This design was run with a modified .lib file in place of the original IHP SG13G2 PDK's. Gate delays, capacitances and power were changed (see the excerpt below), so these are not the results of the original IHP SG13G2. The PDK's .lef, .gds and wire RC files are unchanged.

`src/rtl/sext_pkg.sv`:
```
// Shared constants for the sign-extension arbiter: widths, requester IDs and
// output-register controller states.
package sext_pkg;

  localparam int WORD_W = 32;
  localparam int POS_W  = 5;

  localparam logic REQ_DEC = 1'b0;
  localparam logic REQ_EXE = 1'b1;

  typedef enum logic {
    ST_EMPTY = 1'b0,
    ST_FULL  = 1'b1
  } state_e;

endpackage : sext_pkg

```
`src/rtl/sign_extend_32.sv`:
```
// Combinational sign extension with big-endian bit numbering (bit 0 = MSB):
// every bit above the sign position is replaced by a[pos].
module sign_extend_32
  import sext_pkg::*;
(
  input  logic [0:WORD_W-1] a,
  input  logic [0:POS_W-1]  pos,
  output logic [0:WORD_W-1] y
);

  logic sign_bit;

  assign sign_bit = a[pos];

  always_comb begin
    for (int i = 0; i < WORD_W; i++) begin
      y[i] = (i < int'(pos)) ? sign_bit : a[i];
    end
  end

endmodule : sign_extend_32

```
`src/rtl/sext_arbiter.sv`:
```
// Round-robin arbiter sharing one sign-extension unit between the decode and
// execute requesters, with a one-entry result register per accepted request.
module sext_arbiter
  import sext_pkg::*;
(
  input  logic              clk,
  input  logic              rst,
  input  logic              req_valid_0,
  input  logic              req_valid_1,
  output logic              req_ready_0,
  output logic              req_ready_1,
  input  logic [0:WORD_W-1] req_a_0,
  input  logic [0:WORD_W-1] req_a_1,
  input  logic [0:POS_W-1]  req_pos_0,
  input  logic [0:POS_W-1]  req_pos_1,
  output logic              rsp_valid_0,
  output logic              rsp_valid_1,
  input  logic              rsp_ready_0,
  input  logic              rsp_ready_1,
  output logic [0:WORD_W-1] rsp_y
);

  state_e            state_q, state_d;
  logic              owner_q, owner_d;
  logic              prio_q, prio_d;
  logic [0:WORD_W-1] y_q, y_d;

  logic              full;
  logic              drain;
  logic              free;
  logic              winner;
  logic              accept;
  logic [0:WORD_W-1] sel_a;
  logic [0:POS_W-1]  sel_pos;
  logic [0:WORD_W-1] ext_y;

  assign full  = (state_q == ST_FULL);
  assign drain = full & ((owner_q == REQ_EXE) ? rsp_ready_1 : rsp_ready_0);
  assign free  = ~full | drain;

  // Contention goes to prio; otherwise whichever single requester is valid.
  assign winner = (req_valid_0 & req_valid_1) ? prio_q :
                  (req_valid_1 ? REQ_EXE : REQ_DEC);
  assign accept = (req_valid_0 | req_valid_1) & free & ~rst;

  assign req_ready_0 = accept & (winner == REQ_DEC);
  assign req_ready_1 = accept & (winner == REQ_EXE);

  assign sel_a   = (winner == REQ_EXE) ? req_a_1 : req_a_0;
  assign sel_pos = (winner == REQ_EXE) ? req_pos_1 : req_pos_0;

  sign_extend_32 u_sext (
    .a   (sel_a),
    .pos (sel_pos),
    .y   (ext_y)
  );

  // NOTE: every always_comb output gets a default first so no path leaves it
  // unassigned, which would otherwise infer a latch.
  always_comb begin
    state_d = state_q;
    owner_d = owner_q;
    prio_d  = prio_q;
    y_d     = y_q;
    unique case (state_q)
      ST_EMPTY: if (accept) state_d = ST_FULL;
      ST_FULL:  if (drain && !accept) state_d = ST_EMPTY;
      default:  state_d = ST_EMPTY;
    endcase
    if (accept) begin
      owner_d = winner;
      prio_d  = ~winner;
      y_d     = ext_y;
    end
  end

  // NOTE: state registers use non-blocking assignments so every flop samples
  // the pre-edge values regardless of statement order.
  always_ff @(posedge clk) begin
    if (rst) begin
      state_q <= ST_EMPTY;
      owner_q <= REQ_DEC;
      prio_q  <= REQ_DEC;
      y_q     <= '0;
    end else begin
      state_q <= state_d;
      owner_q <= owner_d;
      prio_q  <= prio_d;
      y_q     <= y_d;
    end
  end

  assign rsp_valid_0 = full & (owner_q == REQ_DEC);
  assign rsp_valid_1 = full & (owner_q == REQ_EXE);
  assign rsp_y       = y_q;

endmodule : sext_arbiter

```
`config.mk`:
```
export PLATFORM = ihp-sg13g2
export DESIGN_NAME = sext_arbiter
export DESIGN_NICKNAME = d
export VERILOG_FILES = /design/src/rtl/sext_pkg.sv /design/src/rtl/sign_extend_32.sv /design/src/rtl/sext_arbiter.sv
export SDC_FILE = /design/constraint.sdc
export NUM_CORES = 1
export LEC_CHECK = 0
export ABC_CLOCK_PERIOD_IN_PS = 1800
export BUFFER_PORTS_ARGS = -buffer_cell sg13g2_buf_2
export CAP_MARGIN = 20
export CORE_MARGIN = 20
export CORE_UTILIZATION = 40
export DETAILED_ROUTE_END_ITERATION = 6
export LIB_FILES = /design/modified/sg13g2_stdcell_typ_1p20V_25C.lib
export PLACE_DENSITY = 0.66
export SLEW_MARGIN = 10
export SYNTH_ARGS = -nofsm -noshare
export SYNTH_HDL_FRONTEND = slang
export SYNTH_SLANG_ARGS = --single-unit
```
`constraint.sdc`:
```
create_clock -name clk -period 1.8 [get_ports clk]
set_clock_uncertainty 0.2 [all_clocks]
set_input_delay 0.27 -clock clk [delete_from_list [all_inputs] [get_ports clk]]
set_output_delay 0.27 -clock clk [all_outputs]
set_load 0.03 [all_outputs]
```
`ihp-sg13g2_excerpts/config.mk`:
```
# From ihp-sg13g2/config.mk (excerpt)
# The design's config.mk overrides what is set with ?=.
export DONT_USE_CELLS += \
sg13g2_lgcp_1 \
sg13g2_sighold \
sg13g2_slgcp_1 \
sg13g2_dfrbp_2
export IO_PLACER_V ?= Metal2
export IO_PLACER_H ?= Metal3
export CORE_MARGIN ?= 17.5
export PLACE_DENSITY ?= 0.65
export MIN_ROUTING_LAYER    ?= Metal2
export MAX_ROUTING_LAYER    ?= Metal5
```
`ihp-sg13g2_excerpts/tech.lef`:
```
# From ihp-sg13g2/lef/sg13g2_tech.lef (excerpt)
LAYER Metal2
  TYPE ROUTING ;
  DIRECTION VERTICAL ;
  PITCH 0.48 ;
  WIDTH 0.20 ;
END Metal2
LAYER Metal3
  TYPE ROUTING ;
  DIRECTION HORIZONTAL ;
  PITCH 0.42 ;
  WIDTH 0.20 ;
END Metal3
LAYER Metal4
  TYPE ROUTING ;
  DIRECTION VERTICAL ;
  PITCH 0.48 ;
  WIDTH 0.20 ;
END Metal4
LAYER Metal5
  TYPE ROUTING ;
  DIRECTION HORIZONTAL ;
  PITCH 0.42 ;
  WIDTH 0.20 ;
END Metal5
# From ihp-sg13g2/lef/sg13g2_stdcell.lef (excerpt)
SITE CoreSite
  CLASS CORE ;
  SIZE 0.48 BY 3.78 ;
END CoreSite
```
`ihp-sg13g2_excerpts/setRC.tcl`:
```
# From ihp-sg13g2/setRC.tcl (excerpt)
# kohm/um and pF/um, for estimates until the routed wires are extracted.
set_layer_rc -layer Metal2 -resistance 2.53519E-03 -capacitance 1.69121E-04
set_layer_rc -layer Metal3 -resistance 1.54329E-03 -capacitance 1.82832E-04
set_layer_rc -layer Metal4 -resistance 6.31424E-04 -capacitance 1.66454E-04
set_layer_rc -layer Metal5 -resistance 6.84051E-04 -capacitance 8.57431E-05
set_wire_rc -signal -resistance 2.07259E-03 -capacitance 1.73072E-04
set_wire_rc -clock -resistance 2.48603E-03 -capacitance 1.44812E-04
```
`ihp-sg13g2_excerpts/modified/cells.lib`:
```
/* modified .lib: these are not the original PDK's values */
/* Excerpt of the modified library that the flow read. It holds, for a selection of cell families,
   the type with the most total area after synthesis of run 1. Some cells of the worst setup path
   after layout of run 1 are included. Delay tables are given for some arcs of that path, cut to the
   rows and columns near its slews and loads. Of an arc's conditions, only those that set its delay
   on the path are kept. The other tables are samples, cut to their first index points. Everything
   else is left out. */
/* /design/modified/sg13g2_stdcell_typ_1p20V_25C.lib (modified) */
library (sg13g2_stdcell_typ_1p20V_25C) {
  delay_model : table_lookup;
  capacitive_load_unit (1,pf);
  leakage_power_unit : "1pW";
  time_unit : "1ns";
  voltage_unit : "1V";
  nom_voltage : 1.2;
  power_lut_template (POWER_7x7ds1) {
    variable_1 : input_transition_time;
    variable_2 : total_output_net_capacitance;
  }
  lu_table_template (TIMING_DELAY_7x7ds1) {
    variable_1 : input_net_transition;
    variable_2 : total_output_net_capacitance;
  }
  power_lut_template (passive_POWER_7x1ds1) {
    variable_1 : input_transition_time;
  }
  cell (sg13g2_a221oi_1) {
    area : 14.5152;
    cell_leakage_power : 134.178;
    pin (Y) {
      direction : "output";
      function : "!((A1*A2)+(B1*B2)+C1)";
      max_capacitance : 0.3;
      timing () {
        related_pin : "A2";
        timing_sense : negative_unate;
        timing_type : combinational;
        when : "(A1 * !B1 * !B2 * !C1)";
        cell_fall (TIMING_DELAY_7x7ds1) {
          index_1 ("0.0186, 0.0966");
          index_2 ("0.001, 0.0234");
          values ( \
            "0.0552026, 0.155315", \
            "0.0883934, 0.192661" \
          );
        }
      }
    }
    pin (A1) {
      direction : "input";
      capacitance : 0.00269956;
      rise_capacitance : 0.00267654;
      fall_capacitance : 0.00272258;
    }
    pin (A2) {
      direction : "input";
      capacitance : 0.00273225;
      rise_capacitance : 0.00277619;
      fall_capacitance : 0.00268831;
    }
    pin (B1) {
      direction : "input";
      capacitance : 0.00266132;
      rise_capacitance : 0.00265375;
      fall_capacitance : 0.00266889;
    }
    pin (B2) {
      direction : "input";
      capacitance : 0.00274874;
      rise_capacitance : 0.00280758;
      fall_capacitance : 0.00268991;
    }
    pin (C1) {
      direction : "input";
      capacitance : 0.00259887;
      rise_capacitance : 0.00266937;
      fall_capacitance : 0.00252837;
    }
  }
  cell (sg13g2_and2_1) {
    area : 9.072;
    cell_leakage_power : 100.455;
    pin (X) {
      direction : "output";
      function : "(A*B)";
      max_capacitance : 0.3;
    }
    pin (A) {
      direction : "input";
      capacitance : 0.0021866;
      rise_capacitance : 0.00218816;
      fall_capacitance : 0.00218504;
    }
    pin (B) {
      direction : "input";
      capacitance : 0.00218106;
      rise_capacitance : 0.00222697;
      fall_capacitance : 0.00213516;
    }
  }
  cell (sg13g2_and3_1) {
    area : 12.7008;
    pin (X) {
      direction : "output";
      function : "(A*B*C)";
      max_capacitance : 0.3;
      timing () {
        related_pin : "B";
        timing_sense : positive_unate;
        timing_type : combinational;
        cell_fall (TIMING_DELAY_7x7ds1) {
          index_1 ("0.0186, 0.0966");
          index_2 ("0.001, 0.0234");
          values ( \
            "0.0892945, 0.167688", \
            "0.139397, 0.219216" \
          );
        }
      }
    }
    pin (A) {
      direction : "input";
      capacitance : 0.00218072;
      rise_capacitance : 0.0021746;
      fall_capacitance : 0.00218683;
    }
    pin (B) {
      direction : "input";
      capacitance : 0.00216239;
      rise_capacitance : 0.00219862;
      fall_capacitance : 0.00212617;
    }
    pin (C) {
      direction : "input";
      capacitance : 0.00216933;
      rise_capacitance : 0.00221588;
      fall_capacitance : 0.00212278;
    }
  }
  cell (sg13g2_buf_2) {
    area : 9.072;
    pin (X) {
      direction : "output";
      function : "A";
      max_capacitance : 0.6;
      timing () {
        related_pin : "A";
        timing_sense : positive_unate;
        timing_type : combinational;
        cell_fall (TIMING_DELAY_7x7ds1) {
          index_1 ("0.0186, 0.0966, 0.174");
          index_2 ("0.001, 0.0468, 0.078");
          values ( \
            "0.0628791, 0.126245, 0.162437", \
            "0.100249, 0.164953, 0.201233", \
            "0.124817, 0.191484, 0.227921" \
          );
        }
      }
    }
    pin (A) {
      direction : "input";
      capacitance : 0.00206922;
      rise_capacitance : 0.00210377;
      fall_capacitance : 0.00203466;
    }
  }
  cell (sg13g2_buf_8) {
    area : 23.5872;
    cell_leakage_power : 547.225;
    pin (X) {
      direction : "output";
      function : "A";
      max_capacitance : 2.4;
    }
    pin (A) {
      direction : "input";
      capacitance : 0.00676697;
      rise_capacitance : 0.00687999;
      fall_capacitance : 0.00665395;
    }
  }
  cell (sg13g2_dfrbpq_1) {
    area : 48.9888;
    cell_leakage_power : 469.675;
    pin (Q) {
      direction : "output";
      function : "IQ";
      max_capacitance : 0.3;
    }
    pin (CLK) {
      direction : "input";
      capacitance : 0.0025758;
      rise_capacitance : 0.0027615;
      fall_capacitance : 0.00235916;
      internal_power () {
        rise_power (passive_POWER_7x1ds1) {
          index_1 ("0.0186, 0.0966, 0.174");
          values ( \
            "0.0111573, 0.0107671, 0.0107938" \
          );
        }
      }
    }
    pin (D) {
      direction : "input";
      capacitance : 0.00132025;
      rise_capacitance : 0.00131086;
      fall_capacitance : 0.00132964;
    }
    pin (RESET_B) {
      direction : "input";
      capacitance : 0.00473059;
      rise_capacitance : 0.00473983;
      fall_capacitance : 0.00472289;
    }
    ff (IQ,IQN) {
      clear : "RESET_B'";
      clocked_on : "CLK";
      next_state : "D";
    }
  }
  cell (sg13g2_dfrbpq_2) {
    area : 50.8032;
    pin (Q) {
      direction : "output";
      function : "IQ";
      max_capacitance : 0.6;
      timing () {
        related_pin : "CLK";
        timing_sense : non_unate;
        timing_type : rising_edge;
        cell_fall (TIMING_DELAY_7x7ds1) {
          index_1 ("0.0186, 0.0966");
          index_2 ("0.001, 0.0468, 0.078");
          values ( \
            "0.166796, 0.229169, 0.264228", \
            "0.204373, 0.266674, 0.301771" \
          );
        }
      }
    }
    pin (CLK) {
      direction : "input";
      capacitance : 0.00258453;
      rise_capacitance : 0.00277054;
      fall_capacitance : 0.00236751;
    }
    pin (D) {
      direction : "input";
      capacitance : 0.00132365;
      rise_capacitance : 0.0013144;
      fall_capacitance : 0.00133291;
    }
    pin (RESET_B) {
      direction : "input";
      capacitance : 0.00477157;
      rise_capacitance : 0.0047812;
      fall_capacitance : 0.00476354;
    }
    ff (IQ,IQN) {
      clear : "RESET_B'";
      clocked_on : "CLK";
      next_state : "D";
    }
  }
  cell (sg13g2_inv_1) {
    area : 5.4432;
    cell_leakage_power : 40.322;
    pin (Y) {
      direction : "output";
      function : "!(A)";
      max_capacitance : 0.3;
      timing () {
        related_pin : "A";
        timing_sense : negative_unate;
        timing_type : combinational;
        cell_rise (TIMING_DELAY_7x7ds1) {
          index_1 ("0.0186, 0.0966, 0.174");
          index_2 ("0.001, 0.0234, 0.039");
          values ( \
            "0.0318753, 0.13159, 0.198612", \
            "0.0617418, 0.197437, 0.26713", \
            "0.0766619, 0.249597, 0.327417" \
          );
        }
      }
    }
    pin (A) {
      direction : "input";
      capacitance : 0.00283878;
      rise_capacitance : 0.00289001;
      fall_capacitance : 0.00278755;
    }
  }
  cell (sg13g2_mux2_1) {
    area : 18.144;
    cell_leakage_power : 236.485;
    pin (X) {
      direction : "output";
      function : "(!S*A0)+(S*A1)";
      max_capacitance : 0.3;
      timing () {
        related_pin : "A0";
        timing_sense : positive_unate;
        timing_type : combinational;
        cell_rise (TIMING_DELAY_7x7ds1) {
          index_1 ("0.0186, 0.0966");
          index_2 ("0.001, 0.0234");
          values ( \
            "0.0909821, 0.172309", \
            "0.13188, 0.213591" \
          );
        }
      }
      internal_power () {
        related_pin : "S";
        rise_power (POWER_7x7ds1) {
          index_1 ("0.0186, 0.0966");
          index_2 ("0.001, 0.0234, 0.039");
          values ( \
            "0.00934907, 0.00974109, 0.00976942", \
            "0.00925499, 0.00962713, 0.00968728" \
          );
        }
      }
    }
    pin (A0) {
      direction : "input";
      capacitance : 0.00261372;
      rise_capacitance : 0.00265363;
      fall_capacitance : 0.0025738;
    }
    pin (A1) {
      direction : "input";
      capacitance : 0.00271153;
      rise_capacitance : 0.00275129;
      fall_capacitance : 0.00267178;
    }
    pin (S) {
      direction : "input";
      capacitance : 0.00474729;
      rise_capacitance : 0.00479079;
      fall_capacitance : 0.00470379;
    }
  }
  cell (sg13g2_nand2_1) {
    area : 7.2576;
    cell_leakage_power : 77.1833;
    pin (Y) {
      direction : "output";
      function : "!(A*B)";
      max_capacitance : 0.3;
    }
    pin (A) {
      direction : "input";
      capacitance : 0.00242418;
      rise_capacitance : 0.00245922;
      fall_capacitance : 0.00238914;
    }
    pin (B) {
      direction : "input";
      capacitance : 0.00250162;
      rise_capacitance : 0.00260067;
      fall_capacitance : 0.00240257;
    }
  }
  cell (sg13g2_nand4_1) {
    area : 10.8864;
    pin (Y) {
      direction : "output";
      function : "!(A*B*C*D)";
      max_capacitance : 0.3;
      timing () {
        related_pin : "B";
        timing_sense : negative_unate;
        timing_type : combinational;
        cell_fall (TIMING_DELAY_7x7ds1) {
          index_1 ("0.0186, 0.0966, 0.174");
          index_2 ("0.001, 0.0234, 0.039");
          values ( \
            "0.0790578, 0.27661, 0.412401", \
            "0.107786, 0.31216, 0.448616", \
            "0.128245, 0.34587, 0.483331" \
          );
        }
      }
    }
    pin (A) {
      direction : "input";
      capacitance : 0.00241167;
      rise_capacitance : 0.00243807;
      fall_capacitance : 0.00238525;
    }
    pin (B) {
      direction : "input";
      capacitance : 0.00252869;
      rise_capacitance : 0.00260986;
      fall_capacitance : 0.0024475;
    }
    pin (C) {
      direction : "input";
      capacitance : 0.00254442;
      rise_capacitance : 0.00263627;
      fall_capacitance : 0.00245256;
    }
    pin (D) {
      direction : "input";
      capacitance : 0.00251945;
      rise_capacitance : 0.00262187;
      fall_capacitance : 0.00241703;
    }
  }
  cell (sg13g2_nor2_1) {
    area : 7.2576;
    cell_leakage_power : 63.8511;
    pin (Y) {
      direction : "output";
      function : "!(A+B)";
      max_capacitance : 0.3;
    }
    pin (A) {
      direction : "input";
      capacitance : 0.00273661;
      rise_capacitance : 0.00271096;
      fall_capacitance : 0.00276226;
    }
    pin (B) {
      direction : "input";
      capacitance : 0.00262715;
      rise_capacitance : 0.00269349;
      fall_capacitance : 0.00256081;
    }
  }
  cell (sg13g2_nor2b_2) {
    area : 12.7008;
    pin (Y) {
      direction : "output";
      function : "!(A+!B_N)";
      max_capacitance : 0.6;
      timing () {
        related_pin : "A";
        timing_sense : negative_unate;
        timing_type : combinational;
        cell_rise (TIMING_DELAY_7x7ds1) {
          index_1 ("0.0186, 0.0966");
          index_2 ("0.001, 0.0468");
          values ( \
            "0.0454684, 0.247039", \
            "0.0759318, 0.29932" \
          );
        }
      }
    }
    pin (A) {
      direction : "input";
      capacitance : 0.00510449;
      rise_capacitance : 0.00524518;
      fall_capacitance : 0.0049638;
    }
    pin (B_N) {
      direction : "input";
      capacitance : 0.00241242;
      rise_capacitance : 0.00245252;
      fall_capacitance : 0.00237233;
    }
  }
  cell (sg13g2_o21ai_1) {
    area : 9.072;
    cell_leakage_power : 178.562;
    pin (Y) {
      direction : "output";
      function : "!((A1+A2)*B1)";
      max_capacitance : 0.3;
      timing () {
        related_pin : "A1";
        timing_sense : negative_unate;
        timing_type : combinational;
        cell_fall (TIMING_DELAY_7x7ds1) {
          index_1 ("0.0966, 0.174");
          index_2 ("0.001, 0.0234");
          values ( \
            "0.0893189, 0.215397", \
            "0.109661, 0.251684" \
          );
        }
      }
      internal_power () {
        related_pin : "B1";
        rise_power (POWER_7x7ds1) {
          index_1 ("0.0186, 0.0966");
          index_2 ("0.001, 0.0234");
          values ( \
            "0.00158805, 0.00206962", \
            "0.00144423, 0.0018483" \
          );
        }
      }
    }
    pin (A1) {
      direction : "input";
      capacitance : 0.00266352;
      rise_capacitance : 0.0027367;
      fall_capacitance : 0.00259035;
    }
    pin (A2) {
      direction : "input";
      capacitance : 0.00263907;
      rise_capacitance : 0.00278676;
      fall_capacitance : 0.00249139;
    }
    pin (B1) {
      direction : "input";
      capacitance : 0.00253561;
      rise_capacitance : 0.0026067;
      fall_capacitance : 0.00246452;
    }
  }
  cell (sg13g2_or3_1) {
    area : 12.7008;
    cell_leakage_power : 103.635;
    pin (X) {
      direction : "output";
      function : "(A+B+C)";
      max_capacitance : 0.3;
      timing () {
        related_pin : "A";
        timing_sense : positive_unate;
        timing_type : combinational;
        cell_rise (TIMING_DELAY_7x7ds1) {
          index_1 ("0.0186, 0.0966, 0.174");
          index_2 ("0.001, 0.0234, 0.039");
          values ( \
            "0.0581008, 0.118977, 0.158316", \
            "0.0948978, 0.156129, 0.195432", \
            "0.119915, 0.182129, 0.221398" \
          );
        }
      }
    }
    pin (A) {
      direction : "input";
      capacitance : 0.00197161;
      rise_capacitance : 0.00197966;
      fall_capacitance : 0.00196358;
    }
    pin (B) {
      direction : "input";
      capacitance : 0.001921;
      rise_capacitance : 0.00194893;
      fall_capacitance : 0.00189307;
    }
    pin (C) {
      direction : "input";
      capacitance : 0.00182634;
      rise_capacitance : 0.00189954;
      fall_capacitance : 0.00175315;
    }
  }
  cell (sg13g2_tiehi) {
    area : 7.2576;
    cell_leakage_power : 54.0015;
    pin (L_HI) {
      direction : "output";
      function : "1";
    }
  }
}
```
(results with the modified .lib)
### Word-level counts from Yosys, hierarchy flattened

Index checks and enable logic that the tools add are counted.

* register bits: 35
* bits in latches: 0
* RAM bits: 0
* bits in read-only memories: 0
* bits of input ports: 80
* output and inout bits: 36
* memories kept: 0

* add/sub/neg operators: 0
* multiply operators: 0
* div/mod/pow operators: 0
* $lt $le $gt $ge: 32
* eq/ne operators: 0
* shift-type cells: 0
* mux-type cells: 42
* bitwise operators: 15
* reduce and logical (&&, ||, !) cells: 2

Operators by type and width (count)
* $lt A5 B5 Y1 const A: 15
* $lt A4 B5 Y1 const A: 8
* $mux W1: 38
* $mux W32: 1
* $lt A3 B5 Y1 const A: 4
* $lt A1 B5 Y1 const A: 2
* $lt A2 B5 Y1 const A: 2
* $and A1 B1 Y1: 8
* $ge A6 B6 Y1 const B: 1
* $not A5 Y6: 1
* $bmux W1 S5: 1
* $mux W5: 1
* $not A1 Y1: 4
* $or A1 B1 Y1: 2
* $pmux W1 S2: 1
* $logic_and A1 B1 Y1: 1
* $logic_not A1 Y1: 1

### Depth between registers and ports, before layout

Gate-level depths: netlist of run 1.

* depth after elaboration: 9
* gate-level depth with buffers: 11

### By module

A second synthesis of run 1 with hierarchy kept.

* cells, all modules: 295
* area total of the unflattened synthesis: 5259.9 µm²

By module, submodules not included
* sext_arbiter: instances 1, cells an instance 168, area an instance 3598.0 µm², sequential area each 1714.6 µm²
* sign_extend_32: instances 1, cells an instance 127, area an instance 1662.0 µm², sequential area each 0.0 µm²

### Least setup slack after synthesis of run 1

Ideal clock, no wire load.

* path kind: input to register
* from: input req_valid_0
* to: register y_q (netlist bit rsp_y[18])
* arrival: 1.524 ns
* data required time: 1.468 ns
* slack: -0.056 ns
* stages on the path: 10
* buffers on the path: 3
* cell sequence: nor2b_2 -> buf_8 -> o21ai_1 -> buf_8 -> nand2_2 -> mux4_1 -> a221oi_1 -> and3_1 -> buf_8 -> a221oi_1

* longest elaborated chain between the ends: 8

Ends and longest elaborated chain
* start: declaration: RTL line sext_arbiter.sv:8 `input logic req_valid_0,`
* $and A1 B1 Y1: RTL line sext_arbiter.sv:42 `assign winner = (req_valid_0 & req_valid_1) ? prio_q :`
* $mux W1: RTL line sext_arbiter.sv:42
* $mux W5: RTL line sext_arbiter.sv:50 `assign sel_pos = (winner == REQ_EXE) ? req_pos_1 : req_pos_0;`
* $not A5 Y6 (not written as such): RTL line sign_extend_32.sv:13 `assign sign_bit = a[pos];`
* $bmux W1 S5: RTL line sign_extend_32.sv:13
* $mux W1 (not written as such) (2 in a row): RTL line sign_extend_32.sv:13
* $mux W1: RTL line sign_extend_32.sv:17 `y[i] = (i < int'(pos)) ? sign_bit : a[i];`
* end signal: assignment: RTL line sext_arbiter.sv:89 `y_q <= y_d;`
* end: declaration: RTL line sext_arbiter.sv:26 `logic [0:WORD_W-1] y_q, y_d;`

Several ways; a longest one is shown, not always the timed one. The select of a mux whose other input is x is not followed.
A chain may end at the register's enable or synchronous reset.

### Worst setup path after layout of run 1

* from: register prio_q
* to: register y_q (netlist bit rsp_y[2])

* longest elaborated chain between the ends: 7

Ends and longest elaborated chain
* start: declaration: RTL line sext_arbiter.sv:25 `logic prio_q, prio_d;`
* start signal: assignment: RTL line sext_arbiter.sv:88 `prio_q <= prio_d;`
* $mux W1 (*): RTL line sext_arbiter.sv:42
* $mux W5: RTL line sext_arbiter.sv:50
* $not A5 Y6 (not written as such): RTL line sign_extend_32.sv:13
* $bmux W1 S5: RTL line sign_extend_32.sv:13
* $mux W1 (not written as such) (2 in a row): RTL line sign_extend_32.sv:13
* $mux W1 (*): RTL line sign_extend_32.sv:17

Every way passes the cells marked *; elsewhere a longest branch is shown, timed or not. The select of a mux whose other input is x is not followed.

### Use of the excerpt's cells after synthesis of run 1

Cells by type
* dfrbpq_1: count 35, area 1714.6 µm²
* mux2_1: count 34, area 616.9 µm²
* o21ai_1: count 48, area 435.5 µm²
* a221oi_1: count 29, area 420.9 µm²
* nand2_1: count 49, area 355.6 µm²
* buf_8: count 12, area 283.0 µm²
* nor2_1: count 28, area 203.2 µm²
* and2_1: count 12, area 108.9 µm²
* buf_2: count 9, area 81.6 µm²
* and3_1: count 6, area 76.2 µm²
* nand4_1: count 4, area 43.5 µm²
* inv_1: count 6, area 32.7 µm²
* or3_1: count 2, area 25.4 µm²
* nor2b_2: count 1, area 12.7 µm²
* tiehi: count 1, area 7.3 µm²
* types not in the excerpt (18): count 148, area 1741.4 µm²
* total: count 424, area 6159.5 µm²

### Worst setup path after layout of run 1, arc by arc

With extracted wires. A load is pins plus wire; the timer also models wire resistance, so a delay can differ from the table's value at that load.

* path kind: register to register
* clock arrival at the launching flip-flop: 0.2397 ns

Arc by arc
* dfrbpq_2: timing arc CLK to Q, edges rise to fall, input wire delay 0.0000 ns, slew at the input 0.0608 ns, fanout 3, load capacitance 0.0156 pF, arc delay 0.2068 ns, arrival at the output 0.4465 ns
* nor2b_2: timing arc A to Y, edges fall to rise, input wire delay 0.0002 ns, slew at the input 0.0368 ns, fanout 2, load capacitance 0.0126 pF, arc delay 0.1051 ns, arrival at the output 0.5518 ns
* o21ai_1: timing arc A1 to Y, edges rise to fall, input wire delay 0.0001 ns, slew at the input 0.1032 ns, fanout 1, load capacitance 0.0062 pF, arc delay 0.1208 ns, arrival at the output 0.6727 ns
* buf_2: timing arc A to X, edges fall to fall, input wire delay 0.0001 ns, slew at the input 0.0754 ns, fanout 5, load capacitance 0.0221 pF, arc delay 0.1196 ns, arrival at the output 0.7924 ns
* buf_2: timing arc A to X, edges fall to fall, input wire delay 0.0002 ns, slew at the input 0.0481 ns, fanout 6, load capacitance 0.0229 pF, arc delay 0.1074 ns, arrival at the output 0.8999 ns
* and3_1: timing arc B to X, edges fall to fall, input wire delay 0.0003 ns, slew at the input 0.0487 ns, fanout 1, load capacitance 0.0050 pF, arc delay 0.1226 ns, arrival at the output 1.0228 ns
* o21ai_1: timing arc A1 to Y, edges fall to rise, input wire delay 0.0001 ns, slew at the input 0.0390 ns, fanout 1, load capacitance 0.0056 pF, arc delay 0.1302 ns, arrival at the output 1.1530 ns
* nand4_1: timing arc B to Y, edges rise to fall, input wire delay 0.0001 ns, slew at the input 0.1127 ns, fanout 1, load capacitance 0.0050 pF, arc delay 0.1495 ns, arrival at the output 1.3026 ns
* buf_2: timing arc A to X, edges fall to fall, input wire delay 0.0001 ns, slew at the input 0.1162 ns, fanout 4, load capacitance 0.0172 pF, arc delay 0.1294 ns, arrival at the output 1.4321 ns
* nor2_2: timing arc A to Y, edges fall to rise, input wire delay 0.0002 ns, slew at the input 0.0420 ns, fanout 2, load capacitance 0.0181 pF, arc delay 0.1464 ns, arrival at the output 1.5787 ns
* buf_8: timing arc A to X, edges rise to rise, input wire delay 0.0002 ns, slew at the input 0.1434 ns, fanout 8, load capacitance 0.0380 pF, arc delay 0.1269 ns, arrival at the output 1.7058 ns
* a221oi_1: timing arc A2 to Y, edges rise to fall, input wire delay 0.0003 ns, slew at the input 0.0377 ns, fanout 1, load capacitance 0.0040 pF, arc delay 0.0771 ns, arrival at the output 1.7832 ns

* arrival: 1.7832 ns
* data required time: 1.6907 ns
* slack: -0.0925 ns

(results with the modified .lib)
==> impl_metrics.py, run 1 <==
metrics = {
    "synth": {
        "synth_simple_gate_area_share_pct": 20.1,
        "synth_top_cells_by_area": "dfrbpq_1 28%, mux2_1 10%, o21ai_1 7.1%",
        "synth_top_cell_by_area": "dfrbpq_1",
        "syn_area_per_cell_um2": 14.5,
        "yosys_warnings": 1,
        "synthFlopType": "dfrbpq_1",
        "syn_inst": 424,
        "synth_comb_area_leader": "compound AO/OA/AOI/OAI gates",
        "synth.distinct_cells": 33,
        "synth-compound-area-share_pct": 24.4,
        "synth.most_common_cell": "nand2_1",
        "yosys.area.top_type_share_pct": 27.8,
        "synthMuxAreaShare_pct": 17.1,
        "synth_seq_area_share_pct": 27.8,
        "ys_top_cells_by_count": "49 x nand2_1, 48 x o21ai_1, 44 x a21oi_1",
        "synth_seq_cells": 35,
        "synth_area_mm2": 0.00616,
        "synth_xor_area_share_pct": 0,
    },
    "setup_path": {
        "startpoint_type": "register",
        "path_class": "register to register",
        "cp.arrival_ps": 1780,
        "cp_slowest_cell": "dfrbpq_2",
        "path_common_cell": "buf_2",
        "required_ps": 1690,
        "crit_chain": "nor2b_2, o21ai_1, buf_2, buf_2, and3_1, o21ai_1, nand4_1, buf_2, nor2_2, buf_8, a221oi_1",
        "crit_fanout": 8,
        "critPathMaxStageDelay_ps": 210,
        "end_kind": "register",
    },
    "global_route": {
        "grt_pass1_wl_mm": 30.3,
        "antenna_found_initial": 0,
        "grt_pass1_vias": 4391,
        "grt_max_degree": 9,
        "track_usage_pct": 10.2,
        "overflow": 0,
    },
    "power_and_ir_drop": {
        "ir_drop_mv": 8.99,
        "power_density_mw_per_mm2": 273,
        "p_leak_uw": 0.408,
    },
    "placed_design": {
        "post-place-ws_ps": -379,
        "globalplace.congestion": 0.590,
        "dp_hpwl_mm": 17.2,
        "port_buffers": 115,
    },
    "die": {
        "fp.dieH_um": 164,
        "num_io_pins": 116,
        "die_w_um": 164,
        "start_util_pct": 41.1,
        "die_area_mm2": 0.0269,
        "coreArea_mm2": 0.0150,
        "fp-row-count": 32,
        "tap_cells": 0,
    },
    "timing": {
        "hold_slack_ps": 35.5,
        "hold_violations": 0,
        "period_minus_slack_ps": 1890,
        "drv_fanout": 0,
        "slew_headroom_pct": 88.8,
        "fin_crit_sh_pct": 105,
        "slew_viol_final": 0,
        "setup_viol": 23,
        "setup_slack_ps": -92.5,
        "rsz0062_at_grt": "true",
        "fmax_ghz": 0.528,
        "worstMarginPinSlew_ps": 281,
    },
    "min_path": {
        "min_path_type": "input port to register",
    },
    "cells_and_area": {
        "area_growth_pct": 40.2,
        "drive_gt1_share_pct": 29.2,
        "antenna_cells": 0,
        "final_nets": 790,
    },
    "drt": {
        "ant_nets": 0,
        "wl_mm": 20.7,
        "avgRoutedWirePerCell_um": 29.1,
        "viasPerCell": 6.19,
        "drtPass1Iterations": 4,
        "drtIter0Drc": 364,
        "vias": 4413,
        "drcViolationCount": 0,
    },
    "job": {
        "cap_violations": 0,
    },
    "clocking": {
        "path_clk_slew_ps": 60,
        "ctsHoldBuffers": 0,
        "numCtsBuffers": 9,
        "cts_root_buf": "buf_4",
        "cts_tree": "built",
        "clkLatencyLatePin_ps": 240,
        "cts_max_path_buffers": 2,
        "htree_levels": 3,
        "cts.sinks": 35,
    },
    "outcome": {
        "outcome": "complete, but fails checks",
        "violations": "setup timing",
    },
}
## logic make-up after synthesis
family	Yosys count
other	1
DFF	35
and+or+nand+nor	146
muxes	46
AOI/OAI and AO/OA	142
buffers and inverters	54
## routing by layer
layer,GRT usage [%],wire length [um],share of wire (%)
Metal5,0,34,0.16
Metal4,0.0513,1200,5.8
Metal3,17.3,9880,48
Metal2,24.3,9630,46
## registers in the layout (all words and copies together) (netlist names)
| name | flops |
|---|---|
| owner_q | 1 |
| prio_q | 1 |
| full | 1 |
| rsp_y | 32 |
## worst max-delay path: cells and delay by family, from the launching register on
kind / cells / cell delay [ps]
compound gates: 3 / 330
buf+inv: 4 / 490
flops: 1 / 210
simple gates: 4 / 530
## final cells by class
cell class / count / area, um2
clock buffers: 9 / 131
tie cells: 35 / 254
fillers: 866 / 6340
clock inverters: 5 / 27.2
repair buffers: 288 / 2570
flip-flops and latches: 35 / 1720
inverters: 7 / 50.8
multi-input cells: 334 / 3880
## per-stage QoR
step / cells / utilization (%) / total power, uW / instance area (um2) / TNS, ps
6_report: 713 / 57.7 / 2360 / 8640 / -1450
5_1_grt: 713 / 57.7 / 2480 / 8640 / -4010
4_1_cts: 696 / 55.2 / 2310 / 8260 / -239
3_5_place_dp: 667 / 53.0 / 1960 / 7950 / -6800
3_3_place_gp: 667 / 53.0 / 1950 / 7950 / -5230
2_1_floorplan: 458 / - / 1690 / 6410 / -330
## power breakdown
part           switching (uW)  internal [uW]
registers                36.7           1180
clock network             213            113
logic                     492            321
## worst paths after layout
check,slack (ps),start,end,cells past startpoint
setup reg to reg,-90,prio_q,rsp_y[2],11
setup / recovery,-90,prio_q,rsp_y[2],11
hold reg to reg,110,rsp_y[22],rsp_y[22],2
hold / removal,40,rst,full,2
## repair_timing
| action | 4_1_cts | 5_1_grt |
|---|---|---|
| cloned | 0 | 0 |
| pin swaps | 14 | 39 |
| endpoints found under the setup margin | 29 | 34 |
| setup buffers | 15 | 19 |
| resized for setup | 11 | 47 |
## cells in the final DEF (no fill, tap or decap), drive strengths merged
| cell type | instances |
|---|---|
| buf | 297 |
| a221oi | 29 |
| and4 | 1 |
| nor3 | 7 |
| or3 | 2 |
| nor2b | 8 |
| a21o | 9 |
| dfrbpq | 35 |
| nand2 | 50 |
| mux2 | 35 |
| a22oi | 11 |
| a21oi | 45 |
| nand3 | 10 |
| o21ai | 48 |
| nand4 | 4 |
| nand2b | 14 |
| inv | 12 |
| and3 | 6 |
| nor2 | 30 |
| or2 | 2 |
| mux4 | 11 |
| and2 | 12 |
| tiehi | 35 |
Power figures use the tool's default switching activity.
==> run 2: changes to the inputs <==
- PLACE_DENSITY: 0.66 -> 0.68
(results with the modified .lib)
==> run 2 against run 1 <==
  * The run still ends with setup timing unresolved
  * Routed wire length decreased by 1.3%
  * Fmax decreased by 0.38%
  * Global-route usage decreased by 0.21 points
  * Worst hold slack improved by 6.0 ps
  * Sequential cell count unchanged
  * Register-to-register slack about the same
  * Die area unchanged
  * Sequential power about the same
  * Final area decreased by 0.55%
  * Critical endpoint is now rsp_y[9]
==> impl_metrics.py, run 2 (synthesis gave the netlist of run 1 again) <==
metrics = {
    "die": {
        "die_w_um": 164,
        "start_util_pct": 41.1,
        "fp-row-count": 32,
        "coreArea_mm2": 0.0150,
        "fp.dieH_um": 164,
        "tap_cells": 0,
        "num_io_pins": 116,
        "die_area_mm2": 0.0269,
    },
    "clocking": {
        "cts_max_path_buffers": 2,
        "cts_root_buf": "buf_4",
        "cts_tree": "built",
        "htree_levels": 3,
        "path_clk_slew_ps": 40,
        "clkLatencyLatePin_ps": 230,
        "numCtsBuffers": 9,
        "cts.sinks": 35,
        "ctsHoldBuffers": 0,
    },
    "setup_path": {
        "critPathMaxStageDelay_ps": 250,
        "end_kind": "register",
        "startpoint_type": "register",
        "cp_slowest_cell": "mux2_2",
        "crit_fanout": 5,
        "cp.arrival_ps": 1800,
        "path_class": "register to register",
        "required_ps": 1700,
        "crit_chain": "nor2b_2, buf_2, buf_8, nor2_2, buf_2, buf_1, mux2_2, nor2_1, nor2_1, nor3_2, o21ai_1",
    },
    "drt": {
        "wl_metal3_mm": 9.68,
        "drtIter0Drc": 363,
        "wl_mm": 20.5,
        "drcViolationCount": 0,
        "viasPerCell": 6.21,
        "drtPass1Iterations": 5,
        "vias": 4416,
        "wl_metal4_mm": 1.11,
        "ant_nets": 0,
        "wl_metal2_mm": 9.66,
        "avgRoutedWirePerCell_um": 28.8,
    },
    "timing": {
        "hold_slack_ps": 41.5,
        "slew_viol_final": 0,
        "slew_headroom_pct": 91.4,
        "drv_fanout": 0,
        "setup_viol": 15,
        "setup_slack_ps": -99.8,
        "period_minus_slack_ps": 1900,
        "hold_violations": 0,
        "rsz0062_at_grt": "true",
        "fmax_ghz": 0.526,
        "worstMarginPinSlew_ps": 216,
        "fin_crit_sh_pct": 106,
    },
    "power_and_ir_drop": {
        "power_density_mw_per_mm2": 272,
        "power_uw": 2340,
        "p_leak_uw": 0.409,
        "ir_drop_mv": 4.23,
    },
    "global_route": {
        "grt_max_degree": 9,
        "grt_pass1_wl_mm": 29.9,
        "grt_pass1_vias": 4325,
        "antenna_found_initial": 0,
        "overflow": 0,
        "track_usage_pct": 10.0,
    },
    "placed_design": {
        "dp_hpwl_mm": 17.2,
        "globalplace.congestion": 0.595,
        "port_buffers": 115,
    },
    "cells_and_area": {
        "layout_commonest_cell": "buf_2",
        "final_nets": 788,
        "post-route-util_pct": 57.4,
        "drive_gt1_share_pct": 28.4,
        "area_growth_pct": 39.5,
        "antenna_cells": 0,
        "n_fill_cell": 865,
        "layout_common_cells": "148 x buf_2, 126 x buf_1, 48 x o21ai_1, 45 x nand2_1, 39 x a21oi_1",
        "largest_reg_flops": 32,
    },
    "min_path": {
        "min_path_type": "input port to register",
    },
    "outcome": {
        "violations": "setup timing",
        "outcome": "complete, but fails checks",
    },
    "job": {
        "cap_violations": 0,
    },
}
==> run 2: final timing paths <==
path | startpoint | to | slack, ps | depth (start not counted)
max reg2reg | prio_q | rsp_y[9] | -100 | 11
max | prio_q | rsp_y[9] | -100 | 11
min reg2reg | rsp_y[27] | rsp_y[27] | 120 | 2
min | rst | rsp_y[17] | 40 | 2
==> run 2: metal layers <==
| metal | vias up | track usage, % | part of all wire, % |
|---|---|---|---|
| Metal5 | - | 0 | 0.073 |
| Metal4 | 2 | 0.342 | 5.4 |
| Metal3 | 226 | 16.8 | 47 |
| Metal2 | 2064 | 23.7 | 47 |
| Metal1 | 2124 | - | - |
==> run 2: what timing repair did <==
action / 4_1_cts / 5_1_grt
hold endpoints to repair: 0 / 0
endpoints found under the setup margin: 27 / 31
setup buffers: 7 / 9
pin swaps: 10 / 25
gates resized for setup: 22 / 35
cloned: 0 / 0
==> run 2: worst max-delay path, delay by kind of cell (launching register included) <==
family	cells	cell delay, ps
and+or+nand+nor	5	610
buffers and inverters	4	390
muxes	1	250
DFF	1	200
AOI/OAI and AO/OA	1	130
==> run 2: power by group <==
group	internal (uW)	switching (uW)
sequential	1180	37.1
clock	113	198
combinational	316	492
total	1610	727
==> run 2: stage by stage <==
stage                     setup TNS, ps  instances  setup slack (ps)  area (um2)
after floorplan                    -330        458             -37.2        6410
after global placement            -4890        682              -248        8050
after detailed placement          -5750        682              -300        8050
after CTS                             0        702              2.25        8340
after global routing              -2320        711              -165        8590
final                              -528        711             -99.8        8590
==> run 2: cell type report <==
class                   count  area, um2  share of cell area [%]
clock inverters             5       27.2                   0.317
clock buffers               9        131                    1.52
tie cells                  35        254                    2.96
repair buffers            286       2510                    29.3
multi-input cells         334       3900                    45.4
inverters                   7       50.8                   0.591
flip-flops and latches     35       1720                    20.0
==> run 3: changes to the inputs <==
- CORE_ASPECT_RATIO: not set -> 1.5
(results with the modified .lib)
==> run 3 against run 2 <==
  * The flow still finishes with violations (setup timing)
  * Cell count decreased by 0.14%
  * Combinational power decreased by 2%
  * Global-route usage increased by 0.098 points
  * Critical path depth increased by 1
  * Largest cell class unchanged
==> impl_metrics.py, run 3 (synthesis gave the netlist of run 1 again) <==
metrics = {
    "cells_and_area": {
        "antenna_cells": 0,
        "n_fill_cell": 891,
        "layout_commonest_cell": "buf_2",
        "largest_reg_flops": 32,
        "area_growth_pct": 40.5,
        "design_area_mm2": 0.00865,
        "seq_area_mm2": 0.00172,
        "final_nets": 787,
        "layout_common_cells": "156 x buf_2, 120 x buf_1, 48 x o21ai_1, 44 x nand2_1, 40 x a21oi_1",
        "multiInputGateArea_mm2": 0.00389,
        "drive_gt1_share_pct": 28.7,
        "post-route-util_pct": 58.2,
        "instances_no_fill": 710,
    },
    "setup_path": {
        "crit_fanout": 8,
        "crit_buf_inv": 5,
        "critPathMaxStageDelay_ps": 180,
        "startpoint_type": "input port",
        "crit_chain": "buf_16, nor2b_2, o21ai_1, buf_2, buf_1, and3_1, o21ai_1, nand4_1, buf_2, nor2_2, buf_8, a221oi_1",
        "end_kind": "register",
        "cp_slowest_cell": "nor2b_2",
        "required_ps": 1630,
        "path_class": "input port to register",
        "cp.arrival_ps": 1700,
        "crit_family": "simple AND/OR/NAND/NOR gates",
    },
    "drt": {
        "drtIter0Drc": 323,
        "ant_nets": 0,
        "avgRoutedWirePerCell_um": 28.4,
        "drcViolationCount": 0,
        "drtPass1Iterations": 4,
        "wl_mm": 20.2,
        "viasPerCell": 6.23,
        "vias": 4423,
    },
    "die": {
        "num_io_pins": 116,
        "die_area_mm2": 0.0271,
        "start_util_pct": 41.5,
        "fp-row-count": 39,
        "die_w_um": 141,
        "fp.dieH_um": 192,
        "tap_cells": 0,
        "coreArea_mm2": 0.0149,
    },
    "power_and_ir_drop": {
        "p_int_uw": 1720,
        "switching_share_pct": 29.8,
        "p_clk_share_pct": 17.7,
        "power_density_mw_per_mm2": 283,
        "seqPwrFrac_pct": 49.9,
        "ir_drop_mv": 3.10,
        "p_switching_uw": 730,
        "p_leak_uw": 0.395,
        "share_comb_of_total_power_pct": 32.4,
    },
    "outcome": {
        "outcome": "complete, but fails checks",
        "violations": "setup timing",
    },
    "clocking": {
        "numCtsBuffers": 9,
        "cts_root_buf": "buf_8",
        "cts_tree": "built",
        "cts.sinks": 35,
        "clkLatencyLatePin_ps": 170,
        "cts_max_path_buffers": 2,
        "path_clk_slew_ps": 30,
        "htree_levels": 3,
    },
    "timing": {
        "setup_slack_ps": -74.7,
        "slew_viol_final": 0,
        "rsz0062_at_grt": "true",
        "period_minus_slack_ps": 1870,
        "hold_slack_ps": 97.5,
        "fin_crit_sh_pct": 104,
        "drv_fanout": 0,
        "fmax_ghz": 0.533,
        "worstMarginPinSlew_ps": 274,
        "hold_violations": 0,
        "setup_viol": 22,
        "slew_headroom_pct": 89.1,
    },
    "placed_design": {
        "globalplace.congestion": 0.581,
        "port_buffers": 115,
        "dp_hpwl_mm": 17.0,
        "placed_cell_area_mm2": 0.00803,
        "place_inst": 678,
        "post-place-ws_ps": -249,
    },
    "global_route": {
        "overflow": 0,
        "grt_pass1_wl_mm": 29.8,
        "grt_pass1_vias": 4275,
        "track_usage_pct": 10.1,
        "antenna_found_initial": 0,
        "grt_max_degree": 9,
    },
    "job": {
        "cap_violations": 0,
    },
    "min_path": {
        "min_path_type": "register to register",
    },
}
run 3: cell count changes in the layout (fill, tap and decap cells not counted), sizes merged:
cell and delta:
buf -1
run 3: area by class of cell:
cell class	instances	share of cell area [%]
multi-input combinational	334	45.0
timing repair buffer	285	28.9
inverter	7	0.587
clock buffer	9	2.45
tie	35	2.94
sequential	35	19.8
clock inverter	5	0.315
run 3: metal layers:
metal / wire length [um] / GRT usage, %
Metal2: 10500 / 27.6
Metal3: 8010 / 13.9
Metal5: 0 / 0
Metal4: 1700 / 0.743
run 3: stage by stage:
stage          setup TNS [ps]  total power, uW
6_report                -1140             2450
5_1_grt                 -2980             2580
4_1_cts                  -105             2420
3_5_place_dp            -6010             1960
3_3_place_gp            -5300             1950
2_1_floorplan            -330             1690
run 3: power groups by stage:
stage / combinational [uW] / sequential [uW] / clock, uW
CTS: 747 / 1220 / 450
detailed placement: 732 / 1230 / 0
global placement: 720 / 1230 / 0
global route: 865 / 1230 / 486
floorplan: 390 / 1300 / 0
finish: 793 / 1220 / 434
run 3: worst paths after layout:
| check | depth (start not counted) | to | startpoint | slack, ps |
|---|---|---|---|---|
| worst max register to register | 11 | rsp_y[19] | prio_q | -50 |
| worst max-delay path | 12 | rsp_y[19] | req_valid_0 | -70 |
| worst min register to register | 2 | rsp_y[27] | rsp_y[27] | 100 |
| worst min-delay path | 2 | rsp_y[27] | rsp_y[27] | 100 |
run 3: repair_timing:
item,CTS,global route
resized for setup,10,36
setup buffers,7,12
setup endpoints to repair,22,34
hold buffers,0,0
pin swaps,10,25
run 3: worst min-delay path: stages (launching register included):
cell and delay, ps:
dfrbpq_1 170, nand2_1 40, a21oi_1 50
